<file path="src/rtl/sqrt.sv">
// Sequential integer square root: result = floor(sqrt(A)) for an unsigned
// WIDTH-bit radicand. It uses a restoring digit-by-digit method that handles
// two radicand bits per clock, so one operation takes WIDTH/2 iterations.
// Optional build macro SQRT_ROUND_EN: the root is rounded to nearest instead
// of truncated. For that case the root register is one bit wider so that
// 2^(WIDTH/2) is representable.
module sqrt #(
  parameter int WIDTH = 16
) (
  input  logic             clk,
  input  logic             rst,
  input  logic             start,
  input  logic [WIDTH-1:0] A,
  output logic [WIDTH-1:0] result,
  output logic             done
);

  localparam int HALF  = WIDTH / 2;
  localparam int REM_W = HALF + 2;
  localparam int CNT_W = $clog2(HALF + 1);
`ifdef SQRT_ROUND_EN
  localparam int ROOT_W = HALF + 1;
`else
  localparam int ROOT_W = HALF;
`endif

  typedef enum logic [1:0] {
    IDLE = 2'b00,
    CALC = 2'b01,
    DONE = 2'b10
  } state_t;

  state_t             state_r;
  state_t             state_s;
  logic [WIDTH-1:0]   op_r;
  logic [REM_W-1:0]   rem_r;
  logic [ROOT_W-1:0]  root_r;
  logic [CNT_W-1:0]   cnt_r;
  logic [WIDTH-1:0]   result_r;
  logic               done_r;

  logic [REM_W-1:0]   rem_shift_s;
  logic [REM_W-1:0]   trial_s;
  logic               fits_s;
  logic [REM_W-1:0]   rem_next_s;
  logic [ROOT_W-1:0]  root_next_s;
  logic               last_iter_s;
  logic [ROOT_W-1:0]  final_root_s;
  logic [WIDTH-1:0]   result_next_s;

  // One restoring iteration: bring down two radicand bits and try subtracting {root,01}.
  always_comb begin
    rem_shift_s = (rem_r << 2) | {{HALF{1'b0}}, op_r[WIDTH-1:WIDTH-2]};
    trial_s     = {root_r[HALF-1:0], 2'b01};
    fits_s      = (rem_shift_s >= trial_s);
    if (fits_s) begin
      rem_next_s = rem_shift_s - trial_s;
    end else begin
      rem_next_s = rem_shift_s;
    end
    root_next_s = (root_r << 1) | {{(ROOT_W-1){1'b0}}, fits_s};
    last_iter_s = (cnt_r == CNT_W'(1));
  end

  // Final root selection; rounding up when the leftover remainder exceeds the root.
  always_comb begin
    final_root_s = root_r;
`ifdef SQRT_ROUND_EN
    if (rem_r > {{(REM_W-ROOT_W){1'b0}}, root_r}) begin
      final_root_s = root_r + ROOT_W'(1);
    end else begin
      final_root_s = root_r;
    end
`endif
    result_next_s = {{(WIDTH-ROOT_W){1'b0}}, final_root_s};
  end

  // Next-state logic for the IDLE -> CALC -> DONE -> IDLE sequence.
  always_comb begin
    state_s = state_r;
    case (state_r)
      IDLE: begin
        if (start) begin
          state_s = CALC;
        end else begin
          state_s = IDLE;
        end
      end
      CALC: begin
        if (last_iter_s) begin
          state_s = DONE;
        end else begin
          state_s = CALC;
        end
      end
      DONE:    state_s = IDLE;
      default: state_s = IDLE;
    endcase
  end

  // State register.
  always_ff @(posedge clk or negedge rst) begin
    if (!rst) begin
      state_r <= IDLE;
    end else begin
      state_r <= state_s;
    end
  end

  // Datapath registers: operand capture in IDLE, one iteration per clock in CALC.
  always_ff @(posedge clk or negedge rst) begin
    if (!rst) begin
      op_r   <= {WIDTH{1'b0}};
      rem_r  <= {REM_W{1'b0}};
      root_r <= {ROOT_W{1'b0}};
      cnt_r  <= {CNT_W{1'b0}};
    end else begin
      case (state_r)
        IDLE: begin
          if (start) begin
            op_r   <= A;
            rem_r  <= {REM_W{1'b0}};
            root_r <= {ROOT_W{1'b0}};
            cnt_r  <= CNT_W'(HALF);
          end
        end
        CALC: begin
          rem_r  <= rem_next_s;
          root_r <= root_next_s;
          op_r   <= {op_r[WIDTH-3:0], 2'b00};
          cnt_r  <= cnt_r - CNT_W'(1);
        end
        default: begin
          op_r   <= op_r;
          rem_r  <= rem_r;
          root_r <= root_r;
          cnt_r  <= cnt_r;
        end
      endcase
    end
  end

  // Registered outputs: result is updated only on completion, done is a one-cycle pulse.
  always_ff @(posedge clk or negedge rst) begin
    if (!rst) begin
      result_r <= {WIDTH{1'b0}};
      done_r   <= 1'b0;
    end else begin
      done_r <= (state_r == DONE);
      if (state_r == DONE) begin
        result_r <= result_next_s;
      end
    end
  end

  assign result = result_r;
  assign done   = done_r;

endmodule

</file>
<file path="config.mk">
export PLATFORM = ihp-sg13g2
export DESIGN_NAME = sqrt
export DESIGN_NICKNAME = d
export VERILOG_FILES = /design/src/rtl/sqrt.sv
export SDC_FILE = /design/constraint.sdc
export NUM_CORES = 1
export LEC_CHECK = 0
export ABC_AREA = 1
export BUFFER_PORTS_ARGS = -buffer_cell sg13g2_buf_2
export CELL_PAD_IN_SITES_DETAIL_PLACEMENT = 1
export CELL_PAD_IN_SITES_GLOBAL_PLACEMENT = 1
export CORE_UTILIZATION = 40
export CTS_BUF_LIST = sg13g2_buf_16
export CTS_CLUSTER_SIZE = 4
export DETAILED_ROUTE_END_ITERATION = 10
export PLACE_DENSITY_LB_ADDON = 0.3
export SYNTH_ARGS = -nofsm -noshare
export SYNTH_HDL_FRONTEND = slang
export SYNTH_SLANG_ARGS = --single-unit
export TNS_END_PERCENT = 10
</file>
<file path="constraint.sdc">
create_clock -name clk -period 4.2 [get_ports clk]
set_input_delay 0.63 -clock clk [delete_from_list [all_inputs] [get_ports clk]]
set_output_delay 0.63 -clock clk [all_outputs]
set_load 0.02 [all_outputs]
</file>
<file path="ihp-sg13g2_excerpts/config.mk">
# Some lines of ihp-sg13g2/config.mk
# The design's config.mk overrides what is set with ?=.
export DONT_USE_CELLS += \
sg13g2_lgcp_1 \
sg13g2_sighold \
sg13g2_slgcp_1 \
sg13g2_dfrbp_2
export IO_PLACER_V ?= Metal2
export IO_PLACER_H ?= Metal3
export MIN_ROUTING_LAYER    ?= Metal2
export MAX_ROUTING_LAYER    ?= Metal5
</file>
<file path="ihp-sg13g2_excerpts/tech.lef">
# Some lines of ihp-sg13g2/lef/sg13g2_tech.lef
LAYER Metal2
  TYPE ROUTING ;
  DIRECTION VERTICAL ;
  PITCH 0.48 ;
  WIDTH 0.20 ;
END Metal2
LAYER Metal3
  TYPE ROUTING ;
  DIRECTION HORIZONTAL ;
  PITCH 0.42 ;
  WIDTH 0.20 ;
END Metal3
LAYER Metal4
  TYPE ROUTING ;
  DIRECTION VERTICAL ;
  PITCH 0.48 ;
  WIDTH 0.20 ;
END Metal4
LAYER Metal5
  TYPE ROUTING ;
  DIRECTION HORIZONTAL ;
  PITCH 0.42 ;
  WIDTH 0.20 ;
END Metal5
# Some lines of ihp-sg13g2/lef/sg13g2_stdcell.lef
SITE CoreSite
  CLASS CORE ;
  SIZE 0.48 BY 3.78 ;
END CoreSite
</file>
<file path="ihp-sg13g2_excerpts/setRC.tcl">
# Some lines of ihp-sg13g2/setRC.tcl
# Resistance in kohm and capacitance in pF, per um of wire. Final timing uses extracted values instead.
set_layer_rc -layer Metal2 -resistance 2.53519E-03 -capacitance 1.69121E-04
set_layer_rc -layer Metal3 -resistance 1.54329E-03 -capacitance 1.82832E-04
set_layer_rc -layer Metal4 -resistance 6.31424E-04 -capacitance 1.66454E-04
set_layer_rc -layer Metal5 -resistance 6.84051E-04 -capacitance 8.57431E-05
set_wire_rc -signal -resistance 2.07259E-03 -capacitance 1.73072E-04
set_wire_rc -clock -resistance 2.48603E-03 -capacitance 1.44812E-04
</file>
<file path="ihp-sg13g2_excerpts/cells.lib">
/* An excerpt, not the whole library; the values are those that the flow read. Cells: for some kinds
   of gate, the type with the most instances after synthesis of the first run. Some cells of the
   worst setup path after synthesis of the first run are included. Delay tables are given for some
   arcs of that path. Other cells, attributes and tables are omitted. */
/* ihp-sg13g2/lib/sg13g2_stdcell_typ_1p20V_25C.lib */
library (sg13g2_stdcell_typ_1p20V_25C) {
  delay_model : table_lookup;
  capacitive_load_unit (1,pf);
  leakage_power_unit : "1pW";
  time_unit : "1ns";
  voltage_unit : "1V";
  nom_temperature : 25;
  nom_voltage : 1.2;
  operating_conditions (sg13g2_stdcell_typ_1p20V_25C) {
    process : 1;
    temperature : 25;
    voltage : 1.2;
  }
  lu_table_template (TIMING_DELAY_7x7ds1) {
    variable_1 : input_net_transition;
    variable_2 : total_output_net_capacitance;
  }
  cell (sg13g2_dfrbpq_1) {
    area : 48.9888;
    cell_leakage_power : 510.516;
    pin (Q) {
      direction : "output";
      function : "IQ";
    }
    pin (CLK) {
      direction : "input";
      capacitance : 0.00276968;
      rise_capacitance : 0.00296935;
      fall_capacitance : 0.00253673;
    }
    pin (D) {
      direction : "input";
      capacitance : 0.00141962;
      rise_capacitance : 0.00140953;
      fall_capacitance : 0.00142972;
    }
    pin (RESET_B) {
      direction : "input";
      capacitance : 0.00508666;
      rise_capacitance : 0.00509659;
      fall_capacitance : 0.00507838;
    }
    ff (IQ,IQN) {
      clear : "RESET_B'";
      clocked_on : "CLK";
      next_state : "D";
    }
  }
  cell (sg13g2_inv_1) {
    area : 5.4432;
    cell_leakage_power : 63.0032;
    pin (Y) {
      direction : "output";
      function : "!(A)";
    }
    pin (A) {
      direction : "input";
      capacitance : 0.00286745;
      rise_capacitance : 0.0029192;
      fall_capacitance : 0.00281571;
    }
  }
  cell (sg13g2_nand2_1) {
    area : 7.2576;
    cell_leakage_power : 81.2456;
    pin (Y) {
      direction : "output";
      function : "!(A*B)";
    }
    pin (A) {
      direction : "input";
      capacitance : 0.00288593;
      rise_capacitance : 0.00292764;
      fall_capacitance : 0.00284422;
    }
    pin (B) {
      direction : "input";
      capacitance : 0.00297812;
      rise_capacitance : 0.00309603;
      fall_capacitance : 0.0028602;
    }
  }
  cell (sg13g2_nand2_2) {
    area : 10.8864;
    pin (Y) {
      direction : "output";
      function : "!(A*B)";
      timing () {
        related_pin : "A";
        timing_sense : negative_unate;
        timing_type : combinational;
        cell_rise (TIMING_DELAY_7x7ds1) {
          index_1 ("0.0186, 0.0966, 0.174, 0.3294, 0.6408, 1.263, 2.5074");
          index_2 ("0.001, 0.0468, 0.078, 0.1296, 0.216, 0.36, 0.6");
          values ( \
            "0.0204448, 0.0866931, 0.130066, 0.201709, 0.321519, 0.521535, 0.854174", \
            "0.0389719, 0.129352, 0.17423, 0.246253, 0.366263, 0.566894, 0.898911", \
            "0.0479238, 0.162963, 0.213153, 0.287989, 0.408361, 0.608127, 0.94122", \
            "0.0586559, 0.215349, 0.278572, 0.365618, 0.493871, 0.696396, 1.0294", \
            "0.0700427, 0.290943, 0.376267, 0.490198, 0.644725, 0.866484, 1.20814", \
            "0.0791267, 0.387389, 0.510154, 0.665455, 0.870482, 1.14542, 1.53377", \
            "0.0791996, 0.503868, 0.678895, 0.90381, 1.19155, 1.56492, 2.05927" \
          );
        }
      }
    }
    pin (A) {
      direction : "input";
      capacitance : 0.00559162;
      rise_capacitance : 0.00568422;
      fall_capacitance : 0.00549903;
    }
    pin (B) {
      direction : "input";
      capacitance : 0.00571313;
      rise_capacitance : 0.00595231;
      fall_capacitance : 0.00547395;
    }
  }
  cell (sg13g2_nor2_2) {
    area : 10.8864;
    pin (Y) {
      direction : "output";
      function : "!(A+B)";
      timing () {
        related_pin : "A";
        timing_sense : negative_unate;
        timing_type : combinational;
        cell_rise (TIMING_DELAY_7x7ds1) {
          index_1 ("0.0186, 0.0966, 0.174, 0.3294, 0.6408, 1.263, 2.5074");
          index_2 ("0.001, 0.0234, 0.039, 0.0648, 0.108, 0.18, 0.3");
          values ( \
            "0.0393946, 0.106203, 0.15156, 0.226241, 0.351065, 0.55913, 0.905332", \
            "0.0627281, 0.136898, 0.183051, 0.258155, 0.383367, 0.591488, 0.938075", \
            "0.0745904, 0.16073, 0.209575, 0.286174, 0.411712, 0.620061, 0.966714", \
            "0.0886413, 0.198483, 0.254663, 0.338018, 0.468399, 0.678387, 1.02547", \
            "0.103554, 0.253653, 0.325128, 0.424193, 0.570256, 0.792368, 1.14477", \
            "0.12346, 0.326083, 0.422011, 0.551189, 0.728166, 0.984079, 1.36435", \
            "0.151259, 0.4223, 0.551574, 0.725507, 0.961217, 1.27751, 1.72753" \
          );
        }
      }
    }
    pin (A) {
      direction : "input";
      capacitance : 0.00580332;
      rise_capacitance : 0.0057576;
      fall_capacitance : 0.00584904;
    }
    pin (B) {
      direction : "input";
      capacitance : 0.00560432;
      rise_capacitance : 0.00575112;
      fall_capacitance : 0.00545751;
    }
  }
  cell (sg13g2_o21ai_1) {
    area : 9.072;
    cell_leakage_power : 126.64;
    pin (Y) {
      direction : "output";
      function : "!((A1+A2)*B1)";
      timing () {
        related_pin : "A2";
        timing_sense : negative_unate;
        timing_type : combinational;
        cell_rise (TIMING_DELAY_7x7ds1) {
          index_1 ("0.0186, 0.0966, 0.174, 0.3294, 0.6408, 1.263, 2.5074");
          index_2 ("0.001, 0.0234, 0.039, 0.0648, 0.108, 0.18, 0.3");
          values ( \
            "0.0584838, 0.216364, 0.323736, 0.501108, 0.797254, 1.29094, 2.11355", \
            "0.0878974, 0.251992, 0.359716, 0.537206, 0.834034, 1.32767, 2.1505", \
            "0.108542, 0.286795, 0.394957, 0.572486, 0.869307, 1.3633, 2.186", \
            "0.138326, 0.351492, 0.466028, 0.646014, 0.942668, 1.43697, 2.25916", \
            "0.182284, 0.454787, 0.590403, 0.787454, 1.09313, 1.58775, 2.4096", \
            "0.246029, 0.602823, 0.773941, 1.01491, 1.36082, 1.8818, 2.7062", \
            "0.341258, 0.812032, 1.03885, 1.34698, 1.78162, 2.39048, 3.28783" \
          );
        }
      }
    }
    pin (A1) {
      direction : "input";
      capacitance : 0.00337155;
      rise_capacitance : 0.00346418;
      fall_capacitance : 0.00327892;
    }
    pin (A2) {
      direction : "input";
      capacitance : 0.0033406;
      rise_capacitance : 0.00352754;
      fall_capacitance : 0.00315366;
    }
    pin (B1) {
      direction : "input";
      capacitance : 0.00320963;
      rise_capacitance : 0.00329962;
      fall_capacitance : 0.00311964;
    }
  }
}
</file>
# Word-level counts from Yosys, hierarchy flattened
# Index checks and enable logic that the tools add are counted.
[classes]
n_bitwise = 2
muxes = 12
n_eq_ne = 4
reduce_logical = 3
order_cmp = 1
addsub = 2
[op_table]
columns = ["cell", "n"]
rows = [
  ["$pmux 16 s2", 1],
  ["$pmux 8 s2", 2],
  ["$mux 8", 3],
  ["$mux 16", 1],
  ["$ge 10x10->1", 1],
  ["$or 10x2->10", 1],
  ["$or 8x1->8", 1],
  ["$pmux 4 s2", 1],
  ["$sub 8x8->8", 1],
  ["$eq 4x1->1 const B", 1],
  ["$mux 4", 1],
  ["$pmux 2 s2", 1],
  ["$sub 4x1->4 const B", 1],
  ["$eq 2x1->1 const B", 1],
  ["$eq 2x2->1 const B", 1],
  ["$logic_not 2->1", 1],
  ["$mux 2", 1],
  ["$ne 2x2->1 const B", 1],
  ["$reduce_and 2->1", 1],
  ["$reduce_bool 2->1", 1],
  ["$mux 1", 1],
]
[word_totals]
elab_cells = 31
ff_bits = 47
output_inout_bits = 17

# Longest topological paths before layout
# Gate-level depths: netlist of the first run.
[logic_depth]
depth_word = 4
depth_mapped = 19

# Worst setup path after synthesis of the first run
# OpenSTA, ideal clock, no wires.
[synth_timing]
kind = "register to register"
from = "register op_r[15]"
to = "register rem_r[0]"
path_stages_with_launch = 18
setup_time_ps = 128
path_buffers = 1
arrival_time_ps = 1191
slack_ps = 2881
synth_period_minus_slack_ps = 1319
cell_sequence = "dfrbpq_1 > nor2_2 > o21ai_1 > nand2_1 > nand2_2 > nand2_2 > nand2_2 > nand2_2 > nand2_2 > nand2_2 > nand2_2 > nand2_2 > nand2_2 > nand2_2 > nand2_2 > buf_8 > xnor2_1 > o21ai_1"
[synth_between]
elab_chain_cells = 4
[synth_rtl]
columns = ["item", "line_no", "source"]
rows = [
  ["start: declaration", "35", "logic [WIDTH-1:0] op_r;"],
  ["start signal: assignment", "113", "op_r <= {WIDTH{1'b0}};"],
  ["start signal: assignment", "130", "op_r <= {op_r[WIDTH-3:0], 2'b00};"],
  ["start signal: assignment", "134", "op_r <= op_r;"],
  ["$or 10x2->10", "53", "rem_shift_s = (rem_r << 2) | {{HALF{1'b0}}, op_r[WIDTH-1:WIDTH-2]};"],
  ["$ge 10x10->1", "55", "fits_s = (rem_shift_s >= trial_s);"],
  ["$mux 8", "56", "if (fits_s) begin"],
  ["$pmux 8 s2", "118", "case (state_r)"],
  ["end signal: assignment", "114", "rem_r <= {REM_W{1'b0}};"],
  ["end signal: assignment", "122", "rem_r <= {REM_W{1'b0}};"],
  ["end signal: assignment", "128", "rem_r <= rem_next_s;"],
  ["end: declaration", "36", "logic [REM_W-1:0] rem_r;"],
]
# No other way between the ends.
# A chain may end at the register's enable or synchronous reset.

# Worst setup path in the final report of the first run
[layout_timing]
from = "register op_r[14]"
to = "register rem_r[1]"
[layout_between]
elab_chain_cells = 4
[layout_rtl]
columns = ["item", "line_no"]
rows = [
  ["$or 10x2->10 (*)", "53"],
  ["$sub 8x8->8 or $ge 10x10->1 (tied branches)", "57, 55"],
  ["$mux 8 (*)", "56"],
  ["$pmux 8 s2 (*)", "118"],
]
# Every way passes the cells marked *; elsewhere a longest branch is shown, timed or not.

# Use of the excerpt's cells after synthesis of the first run
[synth_cells_by_type]
columns = ["cell_type", "n", "area_um2"]
rows = [
  ["nand2_1", 73, 529.8],
  ["dfrbpq_1", 47, 2302.5],
  ["o21ai_1", 23, 208.7],
  ["inv_1", 22, 119.8],
  ["nand2_2", 11, 119.8],
  ["nor2_2", 2, 21.8],
  ["types not in the excerpt (15)", 85, 809.1],
  ["total", 263, 4111.3],
]

# Slew, load and delay along the worst setup path after synthesis of the first run
# OpenSTA, ideal clock, no wires.
[synth_launch]
kind = "register to register"
launch_clock_arrival_ns = 0.0000
[synth_path_arcs]
columns = ["cell_type", "arc", "edge_in_out", "in_slew_ns", "load_pF", "cell_delay_ns", "out_arrival_ns"]
rows = [
  ["dfrbpq_1", "CLK -> Q", "rise -> fall", 0.0000, 0.0145, 0.1783, 0.1783],
  ["nor2_2", "A -> Y", "fall -> rise", 0.0531, 0.0093, 0.0756, 0.2539],
  ["o21ai_1", "A1 -> Y", "rise -> fall", 0.0626, 0.0079, 0.0923, 0.3461],
  ["nand2_1", "A -> Y", "fall -> rise", 0.0692, 0.0057, 0.0527, 0.3988],
  ["nand2_2", "A -> Y", "rise -> fall", 0.0466, 0.0106, 0.0578, 0.4567],
  ["nand2_2", "A -> Y", "fall -> rise", 0.0481, 0.0057, 0.0352, 0.4918],
  ["nand2_2", "A -> Y", "rise -> fall", 0.0380, 0.0106, 0.0551, 0.5469],
  ["nand2_2", "A -> Y", "fall -> rise", 0.0467, 0.0057, 0.0348, 0.5817],
  ["nand2_2", "A -> Y", "rise -> fall", 0.0380, 0.0106, 0.0551, 0.6367],
  ["nand2_2", "A -> Y", "fall -> rise", 0.0467, 0.0057, 0.0348, 0.6715],
  ["nand2_2", "A -> Y", "rise -> fall", 0.0382, 0.0106, 0.0551, 0.7266],
  ["nand2_2", "A -> Y", "fall -> rise", 0.0467, 0.0057, 0.0348, 0.7614],
  ["nand2_2", "A -> Y", "rise -> fall", 0.0380, 0.0055, 0.0434, 0.8047],
  ["nand2_2", "A -> Y", "fall -> rise", 0.0366, 0.0057, 0.0321, 0.8368],
  ["nand2_2", "A -> Y", "rise -> fall", 0.0330, 0.0263, 0.0893, 0.9261],
  ["buf_8", "A -> X", "fall -> fall", 0.0896, 0.0329, 0.1083, 1.0344],
  ["xnor2_1", "B -> Y", "fall -> fall", 0.0301, 0.0032, 0.0855, 1.1198],
  ["o21ai_1", "A2 -> Y", "fall -> rise", 0.0446, 0.0014, 0.0712, 1.1910],
]
[synth_path_end]
arrival_time_ns = 1.1910
required_ns = 4.0719
slack_ns = 2.8809

==> flow_results.xml, run 1 <==
<?xml version="1.0" encoding="UTF-8"?>
<metrics>
  <group name="timing">
    <metric name="maxSlewHeadroom" unit="%">88.0</metric>
    <metric name="timing.fmax" unit="GHz">0.570</metric>
    <metric name="final-max-slew-violation-count" unit="">0</metric>
    <metric name="worst_slew_pin_slew" unit="ns">0.301</metric>
    <metric name="rsz0062_at_grt" unit="">no</metric>
    <metric name="fin_skew" unit="ns">0.00147</metric>
    <metric name="hold_violations" unit="">0</metric>
    <metric name="final_setup_fails" unit="">0</metric>
    <metric name="worst_hold_slack" unit="ns">0.294</metric>
    <metric name="timing.final.crit_period" unit="ns">1.76</metric>
    <metric name="tns" unit="ns">0</metric>
    <metric name="pins_over_their_fanout_limit" unit="">0</metric>
    <metric name="period_share" unit="%">41.8</metric>
  </group>
  <group name="placement">
    <metric name="place_congestion" unit="">0.486</metric>
    <metric name="dpl_hpwl" unit="um">5510</metric>
    <metric name="place.port_buffers" unit="">27</metric>
  </group>
  <group name="critical_path">
    <metric name="worst_setup_path_endpoint" unit="">rem_r[1]$_DFFE_PN0P_</metric>
    <metric name="regToRegStartpoint" unit="">op_r[14]$_DFFE_PN0P_</metric>
    <metric name="worst-path-max-fanout" unit="">8</metric>
    <metric name="rr_endpoint" unit="">rem_r[1]$_DFFE_PN0P_</metric>
    <metric name="cp_cell_sequence" unit="">nor2_2 -&gt; o21ai_1 -&gt; nand2_1 -&gt; nand2_2 -&gt; nand2_2 -&gt; nand2_2 -&gt; nand2_2 -&gt; nand2_2 -&gt; nand2_2 -&gt; nand2_2 -&gt; nand2_2 -&gt; nand2_2 -&gt; nand2_2 -&gt; nand2_2 -&gt; buf_1 -&gt; buf_1 -&gt; nand2_1 -&gt; nand2_1 -&gt; nand3_1 -&gt; nand2_1</metric>
    <metric name="critPathSlowestCell" unit="">sg13g2_dfrbpq_1</metric>
    <metric name="timing.critical_path.buf_inv" unit="">2</metric>
    <metric name="cp-end-kind" unit="">flip-flop</metric>
    <metric name="crit_cells" unit="">20</metric>
    <metric name="crit_startpoint" unit="">op_r[14]$_DFFE_PN0P_</metric>
    <metric name="arrival" unit="ns">1.80</metric>
    <metric name="cp_top_family" unit="">simple AND/OR/NAND/NOR gates</metric>
    <metric name="stage_delay_of_the_slowest_cell_on_the_critical_path" unit="ns">0.22</metric>
    <metric name="worstPathRequired" unit="ns">4.24</metric>
    <metric name="r2r_slack" unit="ns">2.44</metric>
    <metric name="cp-start-kind" unit="">flip-flop</metric>
    <metric name="reg2reg_depth" unit="">20</metric>
    <metric name="critical_path.most_common_cell" unit="">sg13g2_nand2_2</metric>
    <metric name="critical_path_class" unit="">reg -&gt; reg</metric>
  </group>
  <group name="clock_network">
    <metric name="ctsLongestPathBuffers" unit="">2</metric>
    <metric name="cts.repair.resized" unit="">0</metric>
    <metric name="clk_root_buffer_cell" unit="">sg13g2_buf_16</metric>
    <metric name="cts_hold_buffers" unit="">0</metric>
    <metric name="htree_num_levels" unit="">3</metric>
    <metric name="clkLatencyLatePin" unit="ns">0.16</metric>
    <metric name="cts.repair_timing.setup_buffer_count" unit="">0</metric>
    <metric name="tritoncts_num_sinks" unit="">47</metric>
    <metric name="tritoncts" unit="">done</metric>
    <metric name="tritoncts.num_buffers" unit="">9</metric>
    <metric name="cts.clk_slew.worst_paths" unit="ns">0.02</metric>
  </group>
  <group name="run">
    <metric name="timing.max_cap.violations" unit="">0</metric>
  </group>
  <group name="synth">
    <metric name="synth.top_cells.by_area" unit="">sg13g2_dfrbpq_1, sg13g2_nand2_1, sg13g2_o21ai_1, sg13g2_xnor2_1, sg13g2_a21oi_1</metric>
    <metric name="post_synth_instance_area" unit="um2">4110</metric>
    <metric name="synth_area_leader_cell" unit="">sg13g2_dfrbpq_1</metric>
    <metric name="synthDominantCellAreaShare" unit="%">56.0</metric>
    <metric name="post_synthesis_cells" unit="">263</metric>
    <metric name="ys_types" unit="">21</metric>
    <metric name="synth.ff_latch_count" unit="">47</metric>
    <metric name="synth.yosys.seq_area_share" unit="%">56.0</metric>
    <metric name="syn_area_per_cell" unit="um2">15.6</metric>
    <metric name="synth_warnings" unit="">1</metric>
  </group>
  <group name="global_routing">
    <metric name="grt_max_degree" unit="">9</metric>
    <metric name="grt_first_pass_wirelength" unit="um">11600</metric>
    <metric name="globalRouteOverflowTotal" unit="">0</metric>
    <metric name="number_of_antenna_violations_at_the_first_check_in_global_routing" unit="">0</metric>
    <metric name="via_count_of_the_first_global_routing_pass" unit="">1925</metric>
    <metric name="grt.total_usage" unit="%">5.66</metric>
  </group>
  <group name="floorplan">
    <metric name="die_x" unit="um">136</metric>
    <metric name="core_region_area" unit="um2">9910</metric>
    <metric name="die_height" unit="um">136</metric>
    <metric name="num_tap_cells" unit="">0</metric>
    <metric name="rows" unit="">26</metric>
    <metric name="fp.dieArea" unit="um2">18600</metric>
    <metric name="initial_utilization" unit="%">41.5</metric>
    <metric name="design.portCount" unit="">36</metric>
  </group>
  <group name="cells_and_area">
    <metric name="multi_input_logic_area" unit="um2">1530</metric>
    <metric name="flow.area_growth_from_synthesis" unit="%">17.4</metric>
    <metric name="final-seq-area" unit="um2">2300</metric>
    <metric name="ratio_of_cells_with_drive_above_1_in_the_final_layout" unit="%">16.1</metric>
    <metric name="num-nets-final" unit="">330</metric>
    <metric name="fillerInstances" unit="">663</metric>
    <metric name="n_antenna_cell" unit="">0</metric>
  </group>
  <group name="route">
    <metric name="dr_wl_metal3" unit="um">2920</metric>
    <metric name="detailroute.via_count" unit="">1756</metric>
    <metric name="metal4_wirelength" unit="um">49</metric>
    <metric name="initialDrtViolationCount" unit="">62</metric>
    <metric name="drtPass1Iterations" unit="">4</metric>
    <metric name="drt.antenna.violating_nets" unit="">0</metric>
    <metric name="route.detailed.vias_per_inst" unit="">5.66</metric>
    <metric name="routed_wire_length_per_instance" unit="um">22.7</metric>
    <metric name="wirelength" unit="um">7050</metric>
    <metric name="metal2Wirelength" unit="um">4080</metric>
    <metric name="drt_drc_violations_left" unit="">0</metric>
  </group>
  <group name="pwr">
    <metric name="report.power.total" unit="mW">2.00</metric>
    <metric name="leakage" unit="nW">321</metric>
    <metric name="maximum_vdd_drop" unit="mV">2.42</metric>
    <metric name="power.density_cell_area" unit="nW/um2">414</metric>
  </group>
  <group name="min_path">
    <metric name="min_path_type" unit="">reg -&gt; reg</metric>
  </group>
  <group name="status">
    <metric name="run_status" unit="">finished clean</metric>
  </group>
</metrics>
sequential cells by signal, indices dropped and copies added, names as in the netlist:
signal and count:
op_r 16, final_root_s 8, result 8, state_r 2
done 1, cnt_r 4, rem_r 8
report_power, final:
group,total [mW],switching (mW),internal (mW)
registers,0.969,0.0853,0.884
clock network,0.443,0.131,0.312
logic,0.586,0.350,0.236
cells by family after synthesis:
| logic type | share of synthesized area (%) |
|---|---|
| flip-flops | 56.0 |
| buffers and inverters | 6.58 |
| XOR/XNOR | 4.24 |
| AO/OA/AOI/OAI | 9.66 |
| AND/OR/NAND/NOR | 23.3 |
| other | 0.177 |
worst reg2reg max path, stage delays in order, from the launching register on:
cell and delay [ns]:
sg13g2_dfrbpq_1 0.22, sg13g2_nor2_2 0.07, sg13g2_o21ai_1 0.16, sg13g2_nand2_1 0.10, sg13g2_nand2_2 0.05, sg13g2_nand2_2 0.05
sg13g2_nand2_2 0.04, sg13g2_nand2_2 0.05, sg13g2_nand2_2 0.05, sg13g2_nand2_2 0.05, sg13g2_nand2_2 0.05, sg13g2_nand2_2 0.05
sg13g2_nand2_2 0.04, sg13g2_nand2_2 0.05, sg13g2_nand2_2 0.05, sg13g2_buf_1 0.13, sg13g2_buf_1 0.19, sg13g2_nand2_1 0.10
sg13g2_nand2_1 0.05, sg13g2_nand3_1 0.06, sg13g2_nand2_1 0.04
synthesized netlist by cell type:
| master | count |
|---|---|
| sg13g2_nand3b_1 | 1 |
| sg13g2_a22oi_1 | 4 |
| sg13g2_tielo | 1 |
| sg13g2_nor2_2 | 2 |
| sg13g2_xor2_1 | 1 |
| sg13g2_nor2_1 | 14 |
| sg13g2_inv_1 | 22 |
| sg13g2_inv_4 | 1 |
| sg13g2_xnor2_1 | 11 |
| sg13g2_nor2b_1 | 1 |
| sg13g2_nor4_1 | 1 |
| sg13g2_buf_8 | 1 |
| sg13g2_nand2_2 | 11 |
| sg13g2_and2_1 | 1 |
| sg13g2_buf_1 | 16 |
| sg13g2_nand3_1 | 15 |
| sg13g2_nand2_1 | 73 |
| sg13g2_or2_1 | 1 |
| sg13g2_dfrbpq_1 | 47 |
| sg13g2_o21ai_1 | 23 |
| sg13g2_a21oi_1 | 16 |
per-layer routing:
metal   global-route usage [%]  vias up  share of wire (%)
Metal1                       -      962                  -
Metal2                    15.1      786                 58
Metal3                    8.36        8                 41
Metal4                       0        0               0.70
Metal5                       0        -                  0
how the worst min path moves through the flow:
| stage | from | end | slack [ns] | cells past startpoint |
|---|---|---|---|---|
| floorplan | op_r[0]$_DFFE_PN0P_ | op_r[0]$_DFFE_PN0P_ | 0.27 | 2 |
| global route | op_r[0]$_DFFE_PN0P_ | op_r[0]$_DFFE_PN0P_ | 0.31 | 2 |
| finish | op_r[0]$_DFFE_PN0P_ | op_r[0]$_DFFE_PN0P_ | 0.29 | 2 |
| global placement | op_r[0]$_DFFE_PN0P_ | op_r[0]$_DFFE_PN0P_ | 0.28 | 2 |
| CTS | op_r[0]$_DFFE_PN0P_ | op_r[0]$_DFFE_PN0P_ | 0.30 | 2 |
| detailed placement | op_r[0]$_DFFE_PN0P_ | op_r[0]$_DFFE_PN0P_ | 0.29 | 2 |
metrics by stage:
step | area (um2) | setup slack, ns | std cells | util [%]
CTS | 4830 | 2.47 | 310 | 48.7
finish | 4830 | 2.44 | 310 | 48.7
floorplan | 4160 | 2.88 | 270 | -
global route | 4830 | 2.29 | 310 | 48.7
detailed placement | 4410 | 2.48 | 300 | 44.5
global placement | 4410 | 2.59 | 300 | 44.5
final cells by class:
type	count	area share [%]
tie cells	8	1.20
clock buffers	9	8.46
repair buffers	47	8.08
flip-flops and latches	47	47.7
multi-input cells	175	31.7
inverters	23	2.71
clock inverters	1	0.113
placed cells by master (no fill, tap or decap):
cell type | Yosys | layout
sg13g2_buf_1 | 16 | 20
sg13g2_tielo | 1 | 8
sg13g2_nor2_2 | 2 | 2
sg13g2_a22oi_1 | 4 | 4
sg13g2_dfrbpq_1 | 47 | 47
sg13g2_nor2b_1 | 1 | 1
sg13g2_buf_16 | 0 | 9
sg13g2_xnor2_1 | 11 | 11
sg13g2_o21ai_1 | 23 | 23
sg13g2_and2_1 | 1 | 1
sg13g2_inv_1 | 22 | 23
sg13g2_nand2_1 | 73 | 73
sg13g2_or2_1 | 1 | 1
sg13g2_nor2_1 | 14 | 14
sg13g2_xor2_1 | 1 | 1
sg13g2_buf_2 | 0 | 27
sg13g2_nand3_1 | 15 | 15
sg13g2_a21oi_1 | 16 | 16
sg13g2_nor4_1 | 1 | 1
sg13g2_nand2_2 | 11 | 11
sg13g2_nand3b_1 | 1 | 1
sg13g2_inv_4 | 1 | 1
(Power assumes the default switching activity.)
==> run 2: changes to the inputs <==
clock period = 1.5 ns   (was 4.2 ns; I/O delays follow)
==> run 2 against run 1 <==
Net effect: clock skew up 0.0012 ns; clock power rose to 2.8 times the previous value; highest routed layer unchanged; via count increased by 0.17%; global-route usage decreased by 0.23 points; die area did not move; hold slack got worse by 0.056 ns; non-clock buffer count increased by 10.
==> flow_results.xml, run 2 (synthesis results as in run 1) <==
<?xml version="1.0" encoding="UTF-8"?>
<metrics>
  <group name="cells_and_area">
    <metric name="flow.area_growth_from_synthesis" unit="%">19.9</metric>
    <metric name="fillerInstances" unit="">682</metric>
    <metric name="mostFrequentLayoutCell" unit="">sg13g2_nand2_1</metric>
    <metric name="top_register" unit="">op_r</metric>
    <metric name="finish.instance_area" unit="um2">4930</metric>
    <metric name="largest_register_ffs" unit="">16</metric>
    <metric name="layout_common_cells" unit="">sg13g2_nand2_1, sg13g2_dfrbpq_1, sg13g2_buf_2</metric>
    <metric name="num-nets-final" unit="">340</metric>
    <metric name="n_antenna_cell" unit="">0</metric>
    <metric name="ratio_of_cells_with_drive_above_1_in_the_final_layout" unit="%">18.4</metric>
  </group>
  <group name="clock_network">
    <metric name="tritoncts.num_buffers" unit="">9</metric>
    <metric name="cts_hold_buffers" unit="">0</metric>
    <metric name="tritoncts_num_sinks" unit="">47</metric>
    <metric name="cts.clk_slew.worst_paths" unit="ns">0.02</metric>
    <metric name="clkLatencyLatePin" unit="ns">0.16</metric>
    <metric name="clk_root_buffer_cell" unit="">sg13g2_buf_16</metric>
    <metric name="ctsLongestPathBuffers" unit="">2</metric>
    <metric name="htree_num_levels" unit="">3</metric>
    <metric name="tritoncts" unit="">done</metric>
  </group>
  <group name="timing">
    <metric name="hold_violations" unit="">0</metric>
    <metric name="period_share" unit="%">94.9</metric>
    <metric name="timing.fmax" unit="GHz">0.702</metric>
    <metric name="fin_skew" unit="ns">0.00271</metric>
    <metric name="final_setup_fails" unit="">0</metric>
    <metric name="pins_over_their_fanout_limit" unit="">0</metric>
    <metric name="timing.final.crit_period" unit="ns">1.42</metric>
    <metric name="final-max-slew-violation-count" unit="">0</metric>
    <metric name="worst_slew_pin_slew" unit="ns">0.270</metric>
    <metric name="maxSlewHeadroom" unit="%">89.2</metric>
  </group>
  <group name="min_path">
    <metric name="worst_hold_path.num_cells" unit="">3</metric>
    <metric name="timing.hold.worst_endpoint" unit="">op_r[0]$_DFFE_PN0P_</metric>
    <metric name="min_path_type" unit="">in -&gt; reg</metric>
    <metric name="timing.hold.worst.start" unit="">A[0]</metric>
  </group>
  <group name="global_routing">
    <metric name="grt.total_usage" unit="%">5.43</metric>
    <metric name="grt_first_pass_wirelength" unit="um">11100</metric>
    <metric name="grt_max_degree" unit="">9</metric>
    <metric name="via_count_of_the_first_global_routing_pass" unit="">1892</metric>
    <metric name="number_of_antenna_violations_at_the_first_check_in_global_routing" unit="">0</metric>
    <metric name="globalRouteOverflowTotal" unit="">0</metric>
  </group>
  <group name="pwr">
    <metric name="power.density_cell_area" unit="nW/um2">1160</metric>
    <metric name="leakage" unit="nW">311</metric>
    <metric name="maximum_vdd_drop" unit="mV">7.52</metric>
    <metric name="report.power.total" unit="mW">5.73</metric>
  </group>
  <group name="run">
    <metric name="timing.max_cap.violations" unit="">0</metric>
  </group>
  <group name="critical_path">
    <metric name="cp-end-kind" unit="">flip-flop</metric>
    <metric name="stage_delay_of_the_slowest_cell_on_the_critical_path" unit="ns">0.19</metric>
    <metric name="critical_path_class" unit="">reg -&gt; reg</metric>
    <metric name="r2r_slack" unit="ns">0.08</metric>
    <metric name="critical_path.most_common_cell" unit="">sg13g2_nand2_2</metric>
    <metric name="worstPathRequired" unit="ns">1.52</metric>
    <metric name="critPathSlowestCell" unit="">sg13g2_dfrbpq_2</metric>
    <metric name="rr_endpoint" unit="">rem_r[0]$_DFFE_PN0P_</metric>
    <metric name="arrival" unit="ns">1.45</metric>
    <metric name="reg2reg_depth" unit="">18</metric>
    <metric name="worst-path-max-fanout" unit="">8</metric>
    <metric name="cp-start-kind" unit="">flip-flop</metric>
    <metric name="regToRegStartpoint" unit="">final_root_s[0]$_DFFE_PN0P_</metric>
    <metric name="cp_cell_sequence" unit="">inv_4 -&gt; nor2_2 -&gt; o21ai_1 -&gt; nand2_1 -&gt; nand2_2 -&gt; nand2_2 -&gt; nand2_2 -&gt; nand2_2 -&gt; nand2_2 -&gt; nand2_2 -&gt; nand2_2 -&gt; nand2_2 -&gt; nand2_2 -&gt; nand2_2 -&gt; nand2_2 -&gt; buf_8 -&gt; xnor2_1 -&gt; o21ai_1</metric>
    <metric name="cp_top_family" unit="">simple AND/OR/NAND/NOR gates</metric>
    <metric name="timing.critical_path.buf_inv" unit="">2</metric>
  </group>
  <group name="route">
    <metric name="drt_drc_violations_left" unit="">0</metric>
    <metric name="initialDrtViolationCount" unit="">76</metric>
    <metric name="detailroute.via_count" unit="">1759</metric>
    <metric name="wirelength" unit="um">7100</metric>
    <metric name="metal2Wirelength" unit="um">3970</metric>
    <metric name="drt.antenna.violating_nets" unit="">0</metric>
    <metric name="highest-signal-layer" unit="">Metal4</metric>
    <metric name="drtPass1Iterations" unit="">4</metric>
    <metric name="dr_wl_metal3" unit="um">3060</metric>
    <metric name="routed_wire_length_per_instance" unit="um">22.2</metric>
    <metric name="route.detailed.vias_per_inst" unit="">5.50</metric>
    <metric name="metal4_wirelength" unit="um">65</metric>
  </group>
  <group name="placement">
    <metric name="dpl_hpwl" unit="um">5420</metric>
    <metric name="dpl_cell_area" unit="um2">4470</metric>
    <metric name="place.port_buffers" unit="">27</metric>
    <metric name="place_congestion" unit="">0.484</metric>
  </group>
  <group name="floorplan">
    <metric name="core_region_area" unit="um2">9910</metric>
    <metric name="die_height" unit="um">136</metric>
    <metric name="initial_utilization" unit="%">41.5</metric>
    <metric name="fp.dieArea" unit="um2">18600</metric>
    <metric name="rows" unit="">26</metric>
    <metric name="die_x" unit="um">136</metric>
    <metric name="design.portCount" unit="">36</metric>
    <metric name="num_tap_cells" unit="">0</metric>
  </group>
  <group name="status">
    <metric name="run_status" unit="">finished clean</metric>
  </group>
</metrics>
-- run 2: per-layer routing --
| metal | up-vias | track usage (%) |
|---|---|---|
| Metal3 | 9 | 8.60 |
| Metal4 | 0 | 0 |
| Metal5 | - | 0 |
| Metal2 | 772 | 13.7 |
| Metal1 | 978 | - |
-- run 2: repair_timing --
| action | in CTS | in global routing |
|---|---|---|
| setup buffers | 0 | 6 |
| resized for setup | 0 | 3 |
| endpoints found under the setup margin | 0 | 7 |
-- run 2: worst reg2reg max path: cells and delay by family, from the launching register on --
family	cells	stage delay, ns
AO/OA/AOI/OAI	2	0.19
XOR/XNOR	1	0.09
buffers and inverters	2	0.15
flip-flops	1	0.19
AND/OR/NAND/NOR	13	0.69
-- run 2: worst max-delay path by stage --
stage                                     start                    to  slack, ns  depth (start not counted)
floorplan                  op_r[15]$_DFFE_PN0P_  rem_r[0]$_DFFE_PN0P_       0.18                         17
global placement           op_r[14]$_DFFE_PN0P_  rem_r[4]$_DFFE_PN0P_        0.1                         18
detailed placement         op_r[14]$_DFFE_PN0P_  rem_r[2]$_DFFE_PN0P_       0.06                         18
CTS                        op_r[14]$_DFFE_PN0P_  rem_r[1]$_DFFE_PN0P_       0.04                         19
global route        final_root_s[0]$_DFFE_PN0P_  rem_r[2]$_DFFE_PN0P_      -0.03                         19
finish              final_root_s[0]$_DFFE_PN0P_  rem_r[0]$_DFFE_PN0P_       0.08                         18
-- run 2: cell type report --
type | count | area, um2 | area share [%]
clock buffers | 9 | 408 | 8.28
clock inverters | 1 | 5.44 | 0.110
inverters | 23 | 131 | 2.65
multi-input cells | 175 | 1530 | 31.1
flip-flops and latches | 47 | 2310 | 46.8
tie cells | 8 | 58.1 | 1.18
repair buffers | 57 | 488 | 9.90
-- run 2: stage by stage --
stage	hold WS [ns]	setup TNS [ns]	cells	worst slack [ns]	utilization, %
after global routing	0.231	-0.0748	320	-0.0313	49.8
after CTS	0.226	0	314	0.0402	49.3
after detailed placement	0.290	0	304	0.0598	45.1
after global placement	0.282	0	304	0.0959	45.1
after floorplan	0.268	0	270	0.181	-
final	0.238	0	320	0.0764	49.8
-- run 2: power breakdown --
part	switching [mW]	total, mW	internal (mW)
Clock	0.358	1.23	0.872
Sequential	0.245	2.73	2.48
Combinational	1.01	1.77	0.764
Total	1.61	5.73	4.12
